[config.mk]
export PLATFORM = ihp-sg13g2
export DESIGN_NAME = pwm_reg_scheduler
export DESIGN_NICKNAME = d
export VERILOG_FILES = /design/src/rtl/pwm_reg_scheduler_pkg.sv /design/src/rtl/pwm_reg_scheduler_rr_arbiter2.sv /design/src/rtl/pwm_reg_scheduler.sv
export SDC_FILE = /design/constraint.sdc
export NUM_CORES = 1
export LEC_CHECK = 0
export BUFFER_PORTS_ARGS = -buffer_cell sg13g2_buf_2
export CAP_MARGIN = 0
export CORE_ASPECT_RATIO = 0.7
export CORE_MARGIN = 25
export CORE_UTILIZATION = 50
export CTS_BUF_LIST = sg13g2_buf_2 sg13g2_buf_4 sg13g2_buf_8
export DETAILED_ROUTE_END_ITERATION = 6
export PLACE_DENSITY = 0.77
export SLEW_MARGIN = 20
export SYNTH_ARGS = -nofsm -noshare
export SYNTH_HDL_FRONTEND = slang
export SYNTH_HIERARCHICAL = 1
export SYNTH_SLANG_ARGS = --single-unit
export TNS_END_PERCENT = 100
[constraint.sdc]
create_clock -name clk -period 2 [get_ports clk]
set_input_delay 0.1 -clock clk [delete_from_list [all_inputs] [get_ports clk]]
set_output_delay 0.1 -clock clk [all_outputs]
set_load 0.005 [all_outputs]
[src/rtl/pwm_reg_scheduler_pkg.sv]
// Shared constants and types for the PWM register scheduler.
package pwm_reg_scheduler_pkg;

    localparam int unsigned NUM_REGS_DEF = 5;
    localparam int unsigned PERIOD_W_DEF = 8;
    localparam int unsigned ADDR_W       = 7;
    localparam int unsigned DATA_W       = 8;

    localparam logic [ADDR_W-1:0] ADDR_OUT_EN_LO = 7'd0;
    localparam logic [ADDR_W-1:0] ADDR_OUT_EN_HI = 7'd1;
    localparam logic [ADDR_W-1:0] ADDR_PWM_EN_LO = 7'd2;
    localparam logic [ADDR_W-1:0] ADDR_PWM_EN_HI = 7'd3;
    localparam logic [ADDR_W-1:0] ADDR_DUTY      = 7'd4;

    // Requester identity; bit position matches the req/gnt vector index.
    typedef enum logic {
        ReqSpi = 1'b0,
        ReqLoc = 1'b1
    } req_e;

    // True when the address maps onto an implemented register.
    function automatic logic addr_in_range(input logic [ADDR_W-1:0] addr,
                                           input int unsigned num_regs);
        return {25'd0, addr} < num_regs;
    endfunction

endpackage

[src/rtl/pwm_reg_scheduler_rr_arbiter2.sv]
// Two-requester round-robin arbiter; grant is combinational, pointer registered.
module rr_arbiter2
    import pwm_reg_scheduler_pkg::*;
(
    input  logic       clk,
    input  logic       rst,
    input  logic [1:0] req,
    output logic [1:0] gnt
);

    req_e ptr_q, ptr_d;

    // Grant a lone requester directly; on contention the pointer decides.
    always_comb begin
        gnt = 2'b00;
        unique case (req)
            2'b01:   gnt = 2'b01;
            2'b10:   gnt = 2'b10;
            2'b11:   gnt = (ptr_q == ReqSpi) ? 2'b01 : 2'b10;
            default: gnt = 2'b00;
        endcase
    end

    // After any grant, favour the other requester; idle cycles keep the pointer.
    always_comb begin
        ptr_d = ptr_q;
        if (gnt[0]) begin
            ptr_d = ReqLoc;
        end else if (gnt[1]) begin
            ptr_d = ReqSpi;
        end
    end

    // Pointer state, reset to favour SPI.
    always_ff @(posedge clk) begin
        if (rst) begin
            ptr_q <= ReqSpi;
        end else begin
            ptr_q <= ptr_d;
        end
    end

endmodule

[src/rtl/pwm_reg_scheduler.sv]
// Register write scheduler for a PWM block: arbitrates SPI and local writers,
// holds the enable registers and a double-buffered duty committed on period wrap.
module pwm_reg_scheduler
    import pwm_reg_scheduler_pkg::*;
#(
    parameter int unsigned NUM_REGS = NUM_REGS_DEF,
    parameter int unsigned PERIOD_W = PERIOD_W_DEF
) (
    input  logic                clk,
    input  logic                rst,
    input  logic                spi_wr_valid,
    input  logic [ADDR_W-1:0]   spi_wr_addr,
    input  logic [DATA_W-1:0]   spi_wr_data,
    output logic                spi_wr_ready,
    input  logic                loc_wr_valid,
    input  logic [ADDR_W-1:0]   loc_wr_addr,
    input  logic [DATA_W-1:0]   loc_wr_data,
    output logic                loc_wr_ready,
    output logic [DATA_W-1:0]   out_en_lo,
    output logic [DATA_W-1:0]   out_en_hi,
    output logic [DATA_W-1:0]   pwm_en_lo,
    output logic [DATA_W-1:0]   pwm_en_hi,
    output logic [DATA_W-1:0]   duty,
    output logic [PERIOD_W-1:0] pwm_cnt,
    output logic                period_start,
    output logic                commit_pending,
    output logic                err_addr
);

    logic [1:0]        req, gnt;
    logic              wr_en, in_range, duty_wr, wrap;
    logic [ADDR_W-1:0] wr_addr;
    logic [DATA_W-1:0] wr_data;

    logic [DATA_W-1:0]   out_en_lo_q, out_en_hi_q, pwm_en_lo_q, pwm_en_hi_q;
    logic [DATA_W-1:0]   shadow_q, shadow_d, duty_q, duty_d;
    logic                pend_q, pend_d, err_q, err_d;
    logic [PERIOD_W-1:0] cnt_q, cnt_d;

    // Requests are masked during reset so nothing is granted or dropped half-way.
    assign req = {loc_wr_valid, spi_wr_valid} & {2{~rst}};

    rr_arbiter2 u_arb (
        .clk (clk),
        .rst (rst),
        .req (req),
        .gnt (gnt)
    );

    assign spi_wr_ready = gnt[ReqSpi];
    assign loc_wr_ready = gnt[ReqLoc];

    // Select the granted requester's address and data.
    always_comb begin
        wr_en    = |gnt;
        wr_addr  = gnt[ReqLoc] ? loc_wr_addr : spi_wr_addr;
        wr_data  = gnt[ReqLoc] ? loc_wr_data : spi_wr_data;
        in_range = addr_in_range(wr_addr, NUM_REGS);
        duty_wr  = wr_en && in_range && (wr_addr == ADDR_DUTY);
    end

    assign wrap = &cnt_q;

    // Next state for counter, duty double buffer and sticky error.
    always_comb begin
        cnt_d    = cnt_q + 1'b1;
        duty_d   = duty_q;
        shadow_d = shadow_q;
        pend_d   = pend_q;
        // Commit uses the shadow as it stood before this edge.
        if (wrap && pend_q) begin
            duty_d = shadow_q;
            pend_d = 1'b0;
        end
        // A write on the wrap edge lands in the shadow for the following period.
        if (duty_wr) begin
            shadow_d = wr_data;
            pend_d   = 1'b1;
        end
        err_d = err_q | (wr_en & ~in_range);
    end

    // Directly-active configuration registers.
    always_ff @(posedge clk) begin
        if (rst) begin
            out_en_lo_q <= '0;
            out_en_hi_q <= '0;
            pwm_en_lo_q <= '0;
            pwm_en_hi_q <= '0;
        end else if (wr_en && in_range) begin
            case (wr_addr)
                ADDR_OUT_EN_LO: out_en_lo_q <= wr_data;
                ADDR_OUT_EN_HI: out_en_hi_q <= wr_data;
                ADDR_PWM_EN_LO: pwm_en_lo_q <= wr_data;
                ADDR_PWM_EN_HI: pwm_en_hi_q <= wr_data;
                default: ;
            endcase
        end
    end

    // Period counter, duty buffers and status flags.
    always_ff @(posedge clk) begin
        if (rst) begin
            cnt_q    <= '0;
            duty_q   <= '0;
            shadow_q <= '0;
            pend_q   <= 1'b0;
            err_q    <= 1'b0;
        end else begin
            cnt_q    <= cnt_d;
            duty_q   <= duty_d;
            shadow_q <= shadow_d;
            pend_q   <= pend_d;
            err_q    <= err_d;
        end
    end

    assign out_en_lo      = out_en_lo_q;
    assign out_en_hi      = out_en_hi_q;
    assign pwm_en_lo      = pwm_en_lo_q;
    assign pwm_en_hi      = pwm_en_hi_q;
    assign duty           = duty_q;
    assign pwm_cnt        = cnt_q;
    assign period_start   = (cnt_q == '0);
    assign commit_pending = pend_q;
    assign err_addr       = err_q;

endmodule

==> flow_summary.yaml, run 1 <==
status:
  status: "finished, violations left"
  failed_checks: "max-fanout violations"
clock_network:
  clock_sinks: 59
  cts_resized: 0
  postCtsSetupBuffers: 0
  tritoncts: "done"
  hold_buffers: 0
  clockBufferDepth: 2
  clk_latency_ns: 0.33
  cts-root-buf: "buf_4"
  cts_htree_levels: 4
  clk_pin_slew_ns: 0.03
  numCtsBuffers: 17
floorplanning:
  dieWidth_um: 171.7
  rows: 22
  die-area_um2: 23210
  die-height_um: 135.2
  fp.coreArea_um2: 10060
  ioPinCount: 87
  n_tap_cell: 0
  start_util_pct: 51.53
sta:
  min_period_ns: 1.555
  fin_crit_sh_pct: 77.73
  fmax_mhz: 643.2
  relSlewSlack_pct: 74.39
  fin_ws_ns: 0.4454
  fin_worst_skew_ns: 0.003237
  final-hold-violation-count: 0
  slew_violations: 0
  rsz0062_at_grt: "no"
  drv_fanout: 1
  finalSetupViolCount: 0
  fin_setup_tns_ns: 0
  worst_slew_pin_slew_ns: 0.6421
global_routing:
  grt_overflow: 0
  grt_max_degree: 17
  grt_pass1_vias: 2252
  antenna_found_initial: 0
  grt_pass1_wl_mm: 15.99
  grt_use_total_pct: 6.567
worst_setup_path:
  worstPathRequired_ns: 2.21
  r2r-start: "u_arb/ptr_q$_SDFFE_PP0P_"
  reg2reg_slack_ns: 0.45
  path_class: "flip-flop to flip-flop"
  end_kind: "flip-flop"
  max_stage_delay_ns: 0.52
  critPathSlowestCell: "o21ai_1"
  path_cells: "nand2b_1 -> and2_1 -> nor2b_1 -> and3_1 -> o21ai_1 -> mux2_1"
  reg2reg_depth: 6
  worstReg2RegEnd: "pwm_en_lo[4]$_SDFFE_PP0P_"
  cp.buffers_inverters: 0
  startpoint_type: "flip-flop"
  path_max_fanout: 8
  critPathTopFamily: "compound AO/OA/AOI/OAI gates"
  cp_data_arrival_time_ns: 1.76
place:
  port_buffers: 86
  dp_slack_ns: 0.4029
  hpwlAfterDp_mm: 8.857
  post_dp_cell_area_um2: 6370
  gp_congestion: 0.5906
worst_hold_path:
  min_path_type: "primary input to flip-flop"
  hold_depth: 4
  whs_endpoint: "u_arb/ptr_q$_SDFFE_PP0P_"
  hold_start: "spi_wr_valid"
yosys:
  yosysTopAreaCellShare_pct: 55.76
  yosysTopAreaCell: "dfrbpq_1"
  yosysMostFrequentCell: "dfrbpq_1"
  netlist_top_cells_count: "dfrbpq_1, nor2b_1, mux2_1"
  yosys_register_bits: 59
  yosysUniqueCellTypes: 24
  syn-cell-area_um2: 5184
  ys.warnings.count: 4
  synth.avg_cell_area_um2: 19.86
  synth_ff_type: "dfrbpq_1"
  seq_area_frac_synth_pct: 55.76
  synthCells: 261
  synthTopCellsByArea: "dfrbpq_1, mux2_1, nor2b_1"
detailed_routing:
  viasPerCell: 4.988
  drtIter0Drc: 150
  ant_nets: 0
  vias: 2120
  wl_mm: 11.08
  wl_per_cell_um: 26.07
  metal3_wirelength_mm: 5.310
  wl_metal2_mm: 5.641
  drtPass1Iterations: 6
  dr_wl_metal4_um: 106
  drc_errors: 0
pwr:
  p_leak_nw: 244.8
  vdd_drop_max_mv: 2.756
  power.density_nw_per_um2: 393.8
  total_power_mw: 2.674
finish:
  fin_area_um2: 6789
  layout.nets: 456
  drive_above_1_share_pct: 25.18
  syn_to_final_growth_pct: 30.98
  num_antenna_cells: 0
job:
  maxCapViolCount: 0
==> per-layer routing <==
layer | track usage (%) | up-vias | part of all wire, %
Metal1 | - | 1184 | -
Metal2 | 15.15 | 906 | 51
Metal3 | 11.49 | 28 | 48
Metal4 | 0 | 2 | 0.96
Metal5 | 0 | - | 0.20
==> where the power goes <==
group	internal [mW]	switching, mW	total (mW)
clock network	0.609	0.332	0.941
logic	0.0490	0.0693	0.118
registers	1.61	0.00672	1.61
==> layout make-up <==
type,count,area [um2]
Clock buffer,17,391.9
Clock inverter,5,27.22
Fill cell,496,3270
Inverter,4,21.77
Multi-Input combinational cell,180,2141
Sequential cell,59,2890
Tie cell,59,428.2
Timing Repair Buffer,101,889.1
==> logic make-up after synthesis <==
logic type	after synthesis	synth area share (%)
muxes	50	17.50
xor gates and xnor gates	7	1.960
and+or+nand+nor	104	18.34
DFF	59	55.76
other	2	0.2800
buffers and inverters	20	2.660
AOI/OAI and AO/OA	19	3.500
==> cells in the final DEF (no fill, tap or decap), drive strengths merged <==
master,instances
and3,4
a221oi,1
nor4,4
nand4,1
nand2b,9
nand3,2
nor3,3
tiehi,59
mux2,50
dfrbpq,59
and2,4
xor2,4
and4,1
a21o,1
nor2b,54
o21ai,8
inv,9
nor2,11
nand2,11
buf,118
a21oi,9
xnor2,3
==> state kept, by name, summed over array words and instances (netlist names) <==
name	flops
duty	8
u_arb/ptr_q	1
commit_pending	1
shadow_q	8
out_en_lo	8
out_en_hi	8
pwm_en_lo	8
pwm_en_hi	8
err_addr	1
pwm_cnt	8
==> worst min-delay path: cells and delay by family <==
kind                   cells  cell delay (ns)
and+or+nand+nor            3             0.21
buffers and inverters      1             0.06
==> through the flow <==
stage               std cells  hold slack (ns)  utilization [%]
finish                    425          0.07825            67.50
global route              425          0.07624            67.50
floorplan                 318           0.1563                -
detailed placement        403           0.3172            63.33
CTS                       425          0.07157            67.50
global placement          403           0.3115            63.33
==> worst max-delay path by stage <==
| stage | slack [ns] | endpoint | from | cells after the start |
|---|---|---|---|---|
| after floorplan | 0.42 | out_en_hi[0]$_SDFFE_PP0P_ | rst | 12 |
| after global placement | 0.44 | pwm_en_hi[0]$_SDFFE_PP0P_ | loc_wr_valid | 8 |
| after detailed placement | 0.40 | pwm_en_hi[2]$_SDFFE_PP0P_ | rst | 8 |
| after CTS | 0.42 | pwm_en_hi[5]$_SDFFE_PP0P_ | u_arb/ptr_q$_SDFFE_PP0P_ | 6 |
| after global routing | 0.29 | pwm_en_hi[5]$_SDFFE_PP0P_ | u_arb/ptr_q$_SDFFE_PP0P_ | 6 |
| final | 0.45 | pwm_en_lo[4]$_SDFFE_PP0P_ | u_arb/ptr_q$_SDFFE_PP0P_ | 6 |
Note: power is estimated with default switching activity, not from simulation.
==> run 2: changes to the inputs <==
ABC_AREA = 1   (was unset)
PLACE_DENSITY = 0.79   (was 0.77)
clock period = 1.3 ns   (was 2 ns; I/O delays follow)
==> flow_summary.yaml, run 2 <==
status:
  status: "finished, violations left"
  failed_checks: "max-fanout violations, negative setup slack"
worst_hold_path:
  min_path_type: "primary input to flip-flop"
  whs_endpoint: "commit_pending$_SDFFE_PP0P_"
  hold_start: "rst"
  hold_depth: 3
worst_setup_path:
  end_kind: "flip-flop"
  worstReg2RegEnd: "pwm_en_hi[1]$_SDFFE_PP0P_"
  worstPathRequired_ns: 1.51
  path_class: "flip-flop to flip-flop"
  cp_data_arrival_time_ns: 1.60
  startpoint_type: "flip-flop"
  reg2reg_slack_ns: -0.09
  path_max_fanout: 8
  reg2reg_depth: 12
  r2r-start: "u_arb/ptr_q$_SDFFE_PP0P_"
yosys:
  synth.avg_cell_area_um2: 14.71
  yosysUniqueCellTypes: 23
  synthCells: 380
  ys.warnings.count: 4
  yosysTopAreaCellShare_pct: 51.72
  synth_ff_type: "dfrbpq_1"
  yosysMostFrequentCell: "nor2_1"
  seq_area_frac_synth_pct: 51.72
  yosys_register_bits: 59
  yosysTopAreaCell: "dfrbpq_1"
  syn-cell-area_um2: 5588
  netlist_top_cells_count: "nor2_1, dfrbpq_1, nand2_1"
  synthTopCellsByArea: "dfrbpq_1, nor2_1, nand2_1"
clock_network:
  tritoncts: "done"
  clock_sinks: 59
  cts_htree_levels: 4
  hold_buffers: 0
  numCtsBuffers: 17
  clockBufferDepth: 2
  clk_pin_slew_ns: 0.03
  clk_latency_ns: 0.33
  cts-root-buf: "buf_4"
global_routing:
  grt_pass1_vias: 3098
  grt_max_degree: 17
  antenna_found_initial: 0
  grt_pass1_wl_mm: 19.45
  grt_use_total_pct: 7.063
  grt_overflow: 0
detailed_routing:
  viasPerCell: 5.060
  wl_mm: 13.38
  drc_errors: 0
  vias: 3127
  drtIter0Drc: 146
  drtPass1Iterations: 4
  wl_per_cell_um: 21.66
  ant_nets: 0
place:
  port_buffers: 86
  gp_congestion: 0.5849
  placedCellCount: 564
  hpwlAfterDp_mm: 10.29
  post_dp_cell_area_um2: 7136
  dp_slack_ns: -0.1425
job:
  maxCapViolCount: 0
floorplanning:
  dieWidth_um: 176.4
  ioPinCount: 87
  die-height_um: 138.5
  fp.coreArea_um2: 10930
  start_util_pct: 51.11
  n_tap_cell: 0
  die-area_um2: 24420
  rows: 23
pwr:
  combinationalPowerShare_pct: 8.0
  power.density_nw_per_um2: 522.9
  p_clk_share_pct: 34.1
  total_power_mw: 4.293
  power_frac_seq_pct: 57.9
  switching_share_pct: 16.67
  power.switching_uw: 715.6
  p_leak_nw: 235.0
  vdd_drop_max_mv: 11.97
  p_int_mw: 3.577
finish:
  drive_above_1_share_pct: 31.88
  instances_no_fill: 618
  layout.nets: 649
  num_antenna_cells: 0
  final_cell_mix: "buf_2, tiehi, buf_1, dfrbpq_1, nor2_1"
  fin_area_um2: 8208
  nFillCells: 487
  syn_to_final_growth_pct: 46.88
  layout_commonest_cell: "buf_2"
sta:
  rsz0062_at_grt: "yes"
  fin_ws_ns: -0.09013
  fin_worst_skew_ns: 0.007929
  worst_slew_pin_slew_ns: 0.3595
  final-hold-violation-count: 0
  fin_setup_tns_ns: -1.198
  drv_fanout: 1
  min_period_ns: 1.390
  fmax_mhz: 719.4
  slew_violations: 0
  fin_crit_sh_pct: 106.9
  finalSetupViolCount: 35
  relSlewSlack_pct: 85.66
## run 2: layout make-up
cell class                      instances  area (um2)  share of cell area (%)
Clock inverter                          5       27.22                  0.3316
Inverter                               25       141.5                   1.724
Sequential cell                        59        2896                   35.28
Multi-Input combinational cell        272        2419                   29.47
Tie cell                               59       428.2                   5.217
Clock buffer                           17       391.9                   4.775
Timing Repair Buffer                  181        1905                   23.21
## run 2: worst max-delay path by stage
stage                     cells after the start                   endpoint                     start
after floorplan                              15   shadow_q[7]$_SDFFE_PP0P_                       rst
after global placement                       15  pwm_en_hi[6]$_SDFFE_PP0P_              spi_wr_valid
after detailed placement                     15  pwm_en_hi[6]$_SDFFE_PP0P_              spi_wr_valid
after CTS                                    12  pwm_en_hi[1]$_SDFFE_PP0P_  u_arb/ptr_q$_SDFFE_PP0P_
after global routing                         12  pwm_en_hi[2]$_SDFFE_PP0P_  u_arb/ptr_q$_SDFFE_PP0P_
final                                        12  pwm_en_hi[1]$_SDFFE_PP0P_  u_arb/ptr_q$_SDFFE_PP0P_
## run 2: through the flow
stage	hold slack, ns	util (%)
4_1_cts	0.01346	70.41
2_1_floorplan	0.1237	-
3_3_place_gp	0.2754	65.27
3_5_place_dp	0.2754	65.27
5_1_grt	0.002525	75.07
6_report	0.01618	75.07
## run 2: cell families (layout without fill, tap and decap cells)
| kind of cell | count (synthesis) | in the layout | share of synthesized area [%] |
|---|---|---|---|
| other cells | 2 | 59 | 0.2597 |
| compound gates | 36 | 36 | 5.844 |
| flops | 59 | 59 | 51.72 |
| buf+inv | 47 | 228 | 6.753 |
| simple gates | 236 | 236 | 35.42 |
## run 2: critical path: stages, from the launching register on
cell	delay, ns
dfrbpq_2	0.19
nor2b_2	0.03
nor2b_2	0.09
buf_8	0.11
buf_8	0.07
nand2b_1	0.06
nand2b_1	0.06
nand3_1	0.12
buf_1	0.11
nor2b_2	0.10
nand2_2	0.17
nand2b_1	0.07
nor2b_1	0.10
## run 2: layer usage
metal	global-route usage, %	wire length (um)	part of all wire [%]
Metal2	17.08	7050	53
Metal3	11.72	5913	44
Metal4	0	419	3.1
Metal5	0	0	0
## run 2: power groups by stage
stage | Combinational [mW] | Clock [mW] | Sequential, mW
finish | 0.343 | 1.47 | 2.48
global route | 0.374 | 1.57 | 2.48
CTS | 0.295 | 1.49 | 2.48
detailed placement | 0.280 | 0 | 2.51
global placement | 0.272 | 0 | 2.51
floorplan | 0.161 | 0 | 2.51
## run 2: what timing repair did
item,in CTS,in global routing
resized for setup,18,45
pin swaps,7,24
endpoints found under the setup margin,38,50
cloned,0,0
setup buffers,6,26
==> run 3: changes to the inputs <==
BUFFER_PORTS_ARGS = unset   (was -buffer_cell sg13g2_buf_2)
DONT_BUFFER_PORTS = 1   (was unset)
PLACE_DENSITY = 0.69   (was 0.79)
==> flow_summary.yaml, run 3 (synthesized netlist as in run 2, its figures left out) <==
finish:
  num_antenna_cells: 0
  layout_commonest_cell: "tiehi"
  syn_to_final_growth_pct: 27.76
  final_cell_mix: "tiehi, nor2_1, nand2_1, dfrbpq_1, nand3_1"
  drive_above_1_share_pct: 16.57
  nFillCells: 562
  instances_no_fill: 519
  layout.nets: 550
floorplanning:
  n_tap_cell: 0
  ioPinCount: 87
  die-height_um: 138.5
  die-area_um2: 24420
  rows: 23
  start_util_pct: 51.11
  dieWidth_um: 176.4
  fp.coreArea_um2: 10930
sta:
  relSlewSlack_pct: 83.72
  finalSetupViolCount: 8
  fin_ws_ns: -0.02835
  drv_fanout: 1
  fin_worst_skew_ns: 0.004860
  fmax_mhz: 752.8
  min_period_ns: 1.328
  timing.hold.ws_ns: 0.09082
  fin_crit_sh_pct: 102.2
  worst_slew_pin_slew_ns: 0.4083
  slew_violations: 0
  final-hold-violation-count: 0
  rsz0062_at_grt: "yes"
clock_network:
  cts-root-buf: "buf_4"
  tritoncts: "done"
  clk_pin_slew_ns: 0.03
  clk_latency_ns: 0.33
  clock_sinks: 59
  clockBufferDepth: 2
  cts_htree_levels: 4
  numCtsBuffers: 17
detailed_routing:
  wl_per_cell_um: 22.80
  wl_mm: 11.83
  viasPerCell: 5.123
  drtIter0Drc: 197
  ant_nets: 0
  drc_errors: 0
  drtPass1Iterations: 4
  vias: 2659
worst_setup_path:
  path_cells: "nor2b_2 -> nor2b_2 -> buf_8 -> nor2_2 -> nand3_1 -> nand2_2 -> nand3_1 -> buf_1 -> nor2b_2 -> nand2_2 -> nand2b_1 -> nor2b_2"
  startpoint_type: "flip-flop"
  critPathSlowestCell: "dfrbpq_2"
  crit_top_cell: "nor2b_2"
  end_kind: "flip-flop"
  worstPathRequired_ns: 1.51
  max_stage_delay_ns: 0.18
  reg2reg_slack_ns: -0.03
  path_max_fanout: 8
  path_class: "flip-flop to flip-flop"
  cp_data_arrival_time_ns: 1.54
pwr:
  vdd_drop_max_mv: 16.92
  p_leak_nw: 277.5
  power.density_nw_per_um2: 589.1
  total_power_mw: 4.206
global_routing:
  grt_pass1_vias: 2754
  use_metal4_pct: 0
  grt_pass1_wl_mm: 18.00
  grt_busiest_layer: "Metal2"
  grt_max_degree: 17
  antenna_found_initial: 0
  grt_use_total_pct: 6.663
  grt_overflow: 0
  grt.metal3_usage_pct: 11.70
  grt_util_metal2_pct: 15.29
status:
  failed_checks: "max-fanout violations, negative setup slack"
  status: "finished, violations left"
place:
  hpwlAfterDp_mm: 9.157
  port_buffers: 0
  placedCellCount: 469
  gp_congestion: 0.5859
worst_hold_path:
  min_path_type: "primary input to flip-flop"
job:
  maxCapViolCount: 0
## run 3: cell count changes in the layout (fill, tap and decap cells not counted), moves of 4 or more
cell           change
dlygate4sd3_1      +9
buf_8              -7
a21oi_1            +4
buf_1             -13
a21oi_2            -4
buf_2             -88
nand2_1           +10
nand2_2           -10
## run 3: cell type report
cell class	instances	area, um2	share of cell area, %
clock inverters	5	27.22	0.3812
repair buffers	82	901.8	12.63
inverters	25	139.7	1.957
flip-flops and latches	59	2898	40.58
multi-input cells	272	2353	32.96
tie cells	59	428.2	5.997
clock buffers	17	391.9	5.489
## run 3: power by group
group          total [mW]  internal, mW  switching (mW)
logic               0.258         0.109           0.149
registers            2.49          2.48         0.00830
clock network        1.46         0.936           0.526
## run 3: path summary, 6_finish.rpt
| check | startpoint | end | cells past startpoint |
|---|---|---|---|
| setup / recovery | u_arb/ptr_q$_SDFFE_PP0P_ | pwm_en_hi[3]$_SDFFE_PP0P_ | 12 |
| hold reg to reg | out_en_hi[0]$_SDFFE_PP0P_ | out_en_hi[0]$_SDFFE_PP0P_ | 2 |
| hold / removal | loc_wr_addr[2] | err_addr$_SDFF_PP0_ | 5 |
| setup reg to reg | u_arb/ptr_q$_SDFFE_PP0P_ | pwm_en_hi[3]$_SDFFE_PP0P_ | 12 |
## run 3: through the flow
stage                       TNS (ns)  instance area, um2  setup slack [ns]  utilization (%)
final                        -0.1490                7140          -0.02835            65.30
after global routing          -3.179                7140           -0.1273            65.30
after CTS                          0                7005          0.002205            64.07
after detailed placement      -1.686                6310           -0.1389            57.72
after global placement       -0.4277                6303          -0.03725            57.65
after floorplan           -0.0001773                6037        -0.0001773                -
## run 3: layer usage
layer | up-vias | part of all wire (%) | wire length [um]
Metal1 | 1469 | - | -
Metal2 | 1153 | 51 | 6085
Metal3 | 37 | 47 | 5589
Metal4 | 0 | 1.3 | 156
Metal5 | - | 0 | 0
## run 3: repair_timing
item	4_1_cts	5_1_grt
hold buffers	11	1
endpoints found under the setup margin	30	52
gates resized for setup	5	23
setup buffers	9	10
pin swaps	3	9
endpoints found under the hold margin	12	2
gates cloned	0	0
## run 3: worst max-delay path: cells and delay by family (launching register included)
family                 cells  cell delay (ns)
flip-flops                 1             0.18
AND/OR/NAND/NOR           10             0.84
buffers and inverters      2             0.19
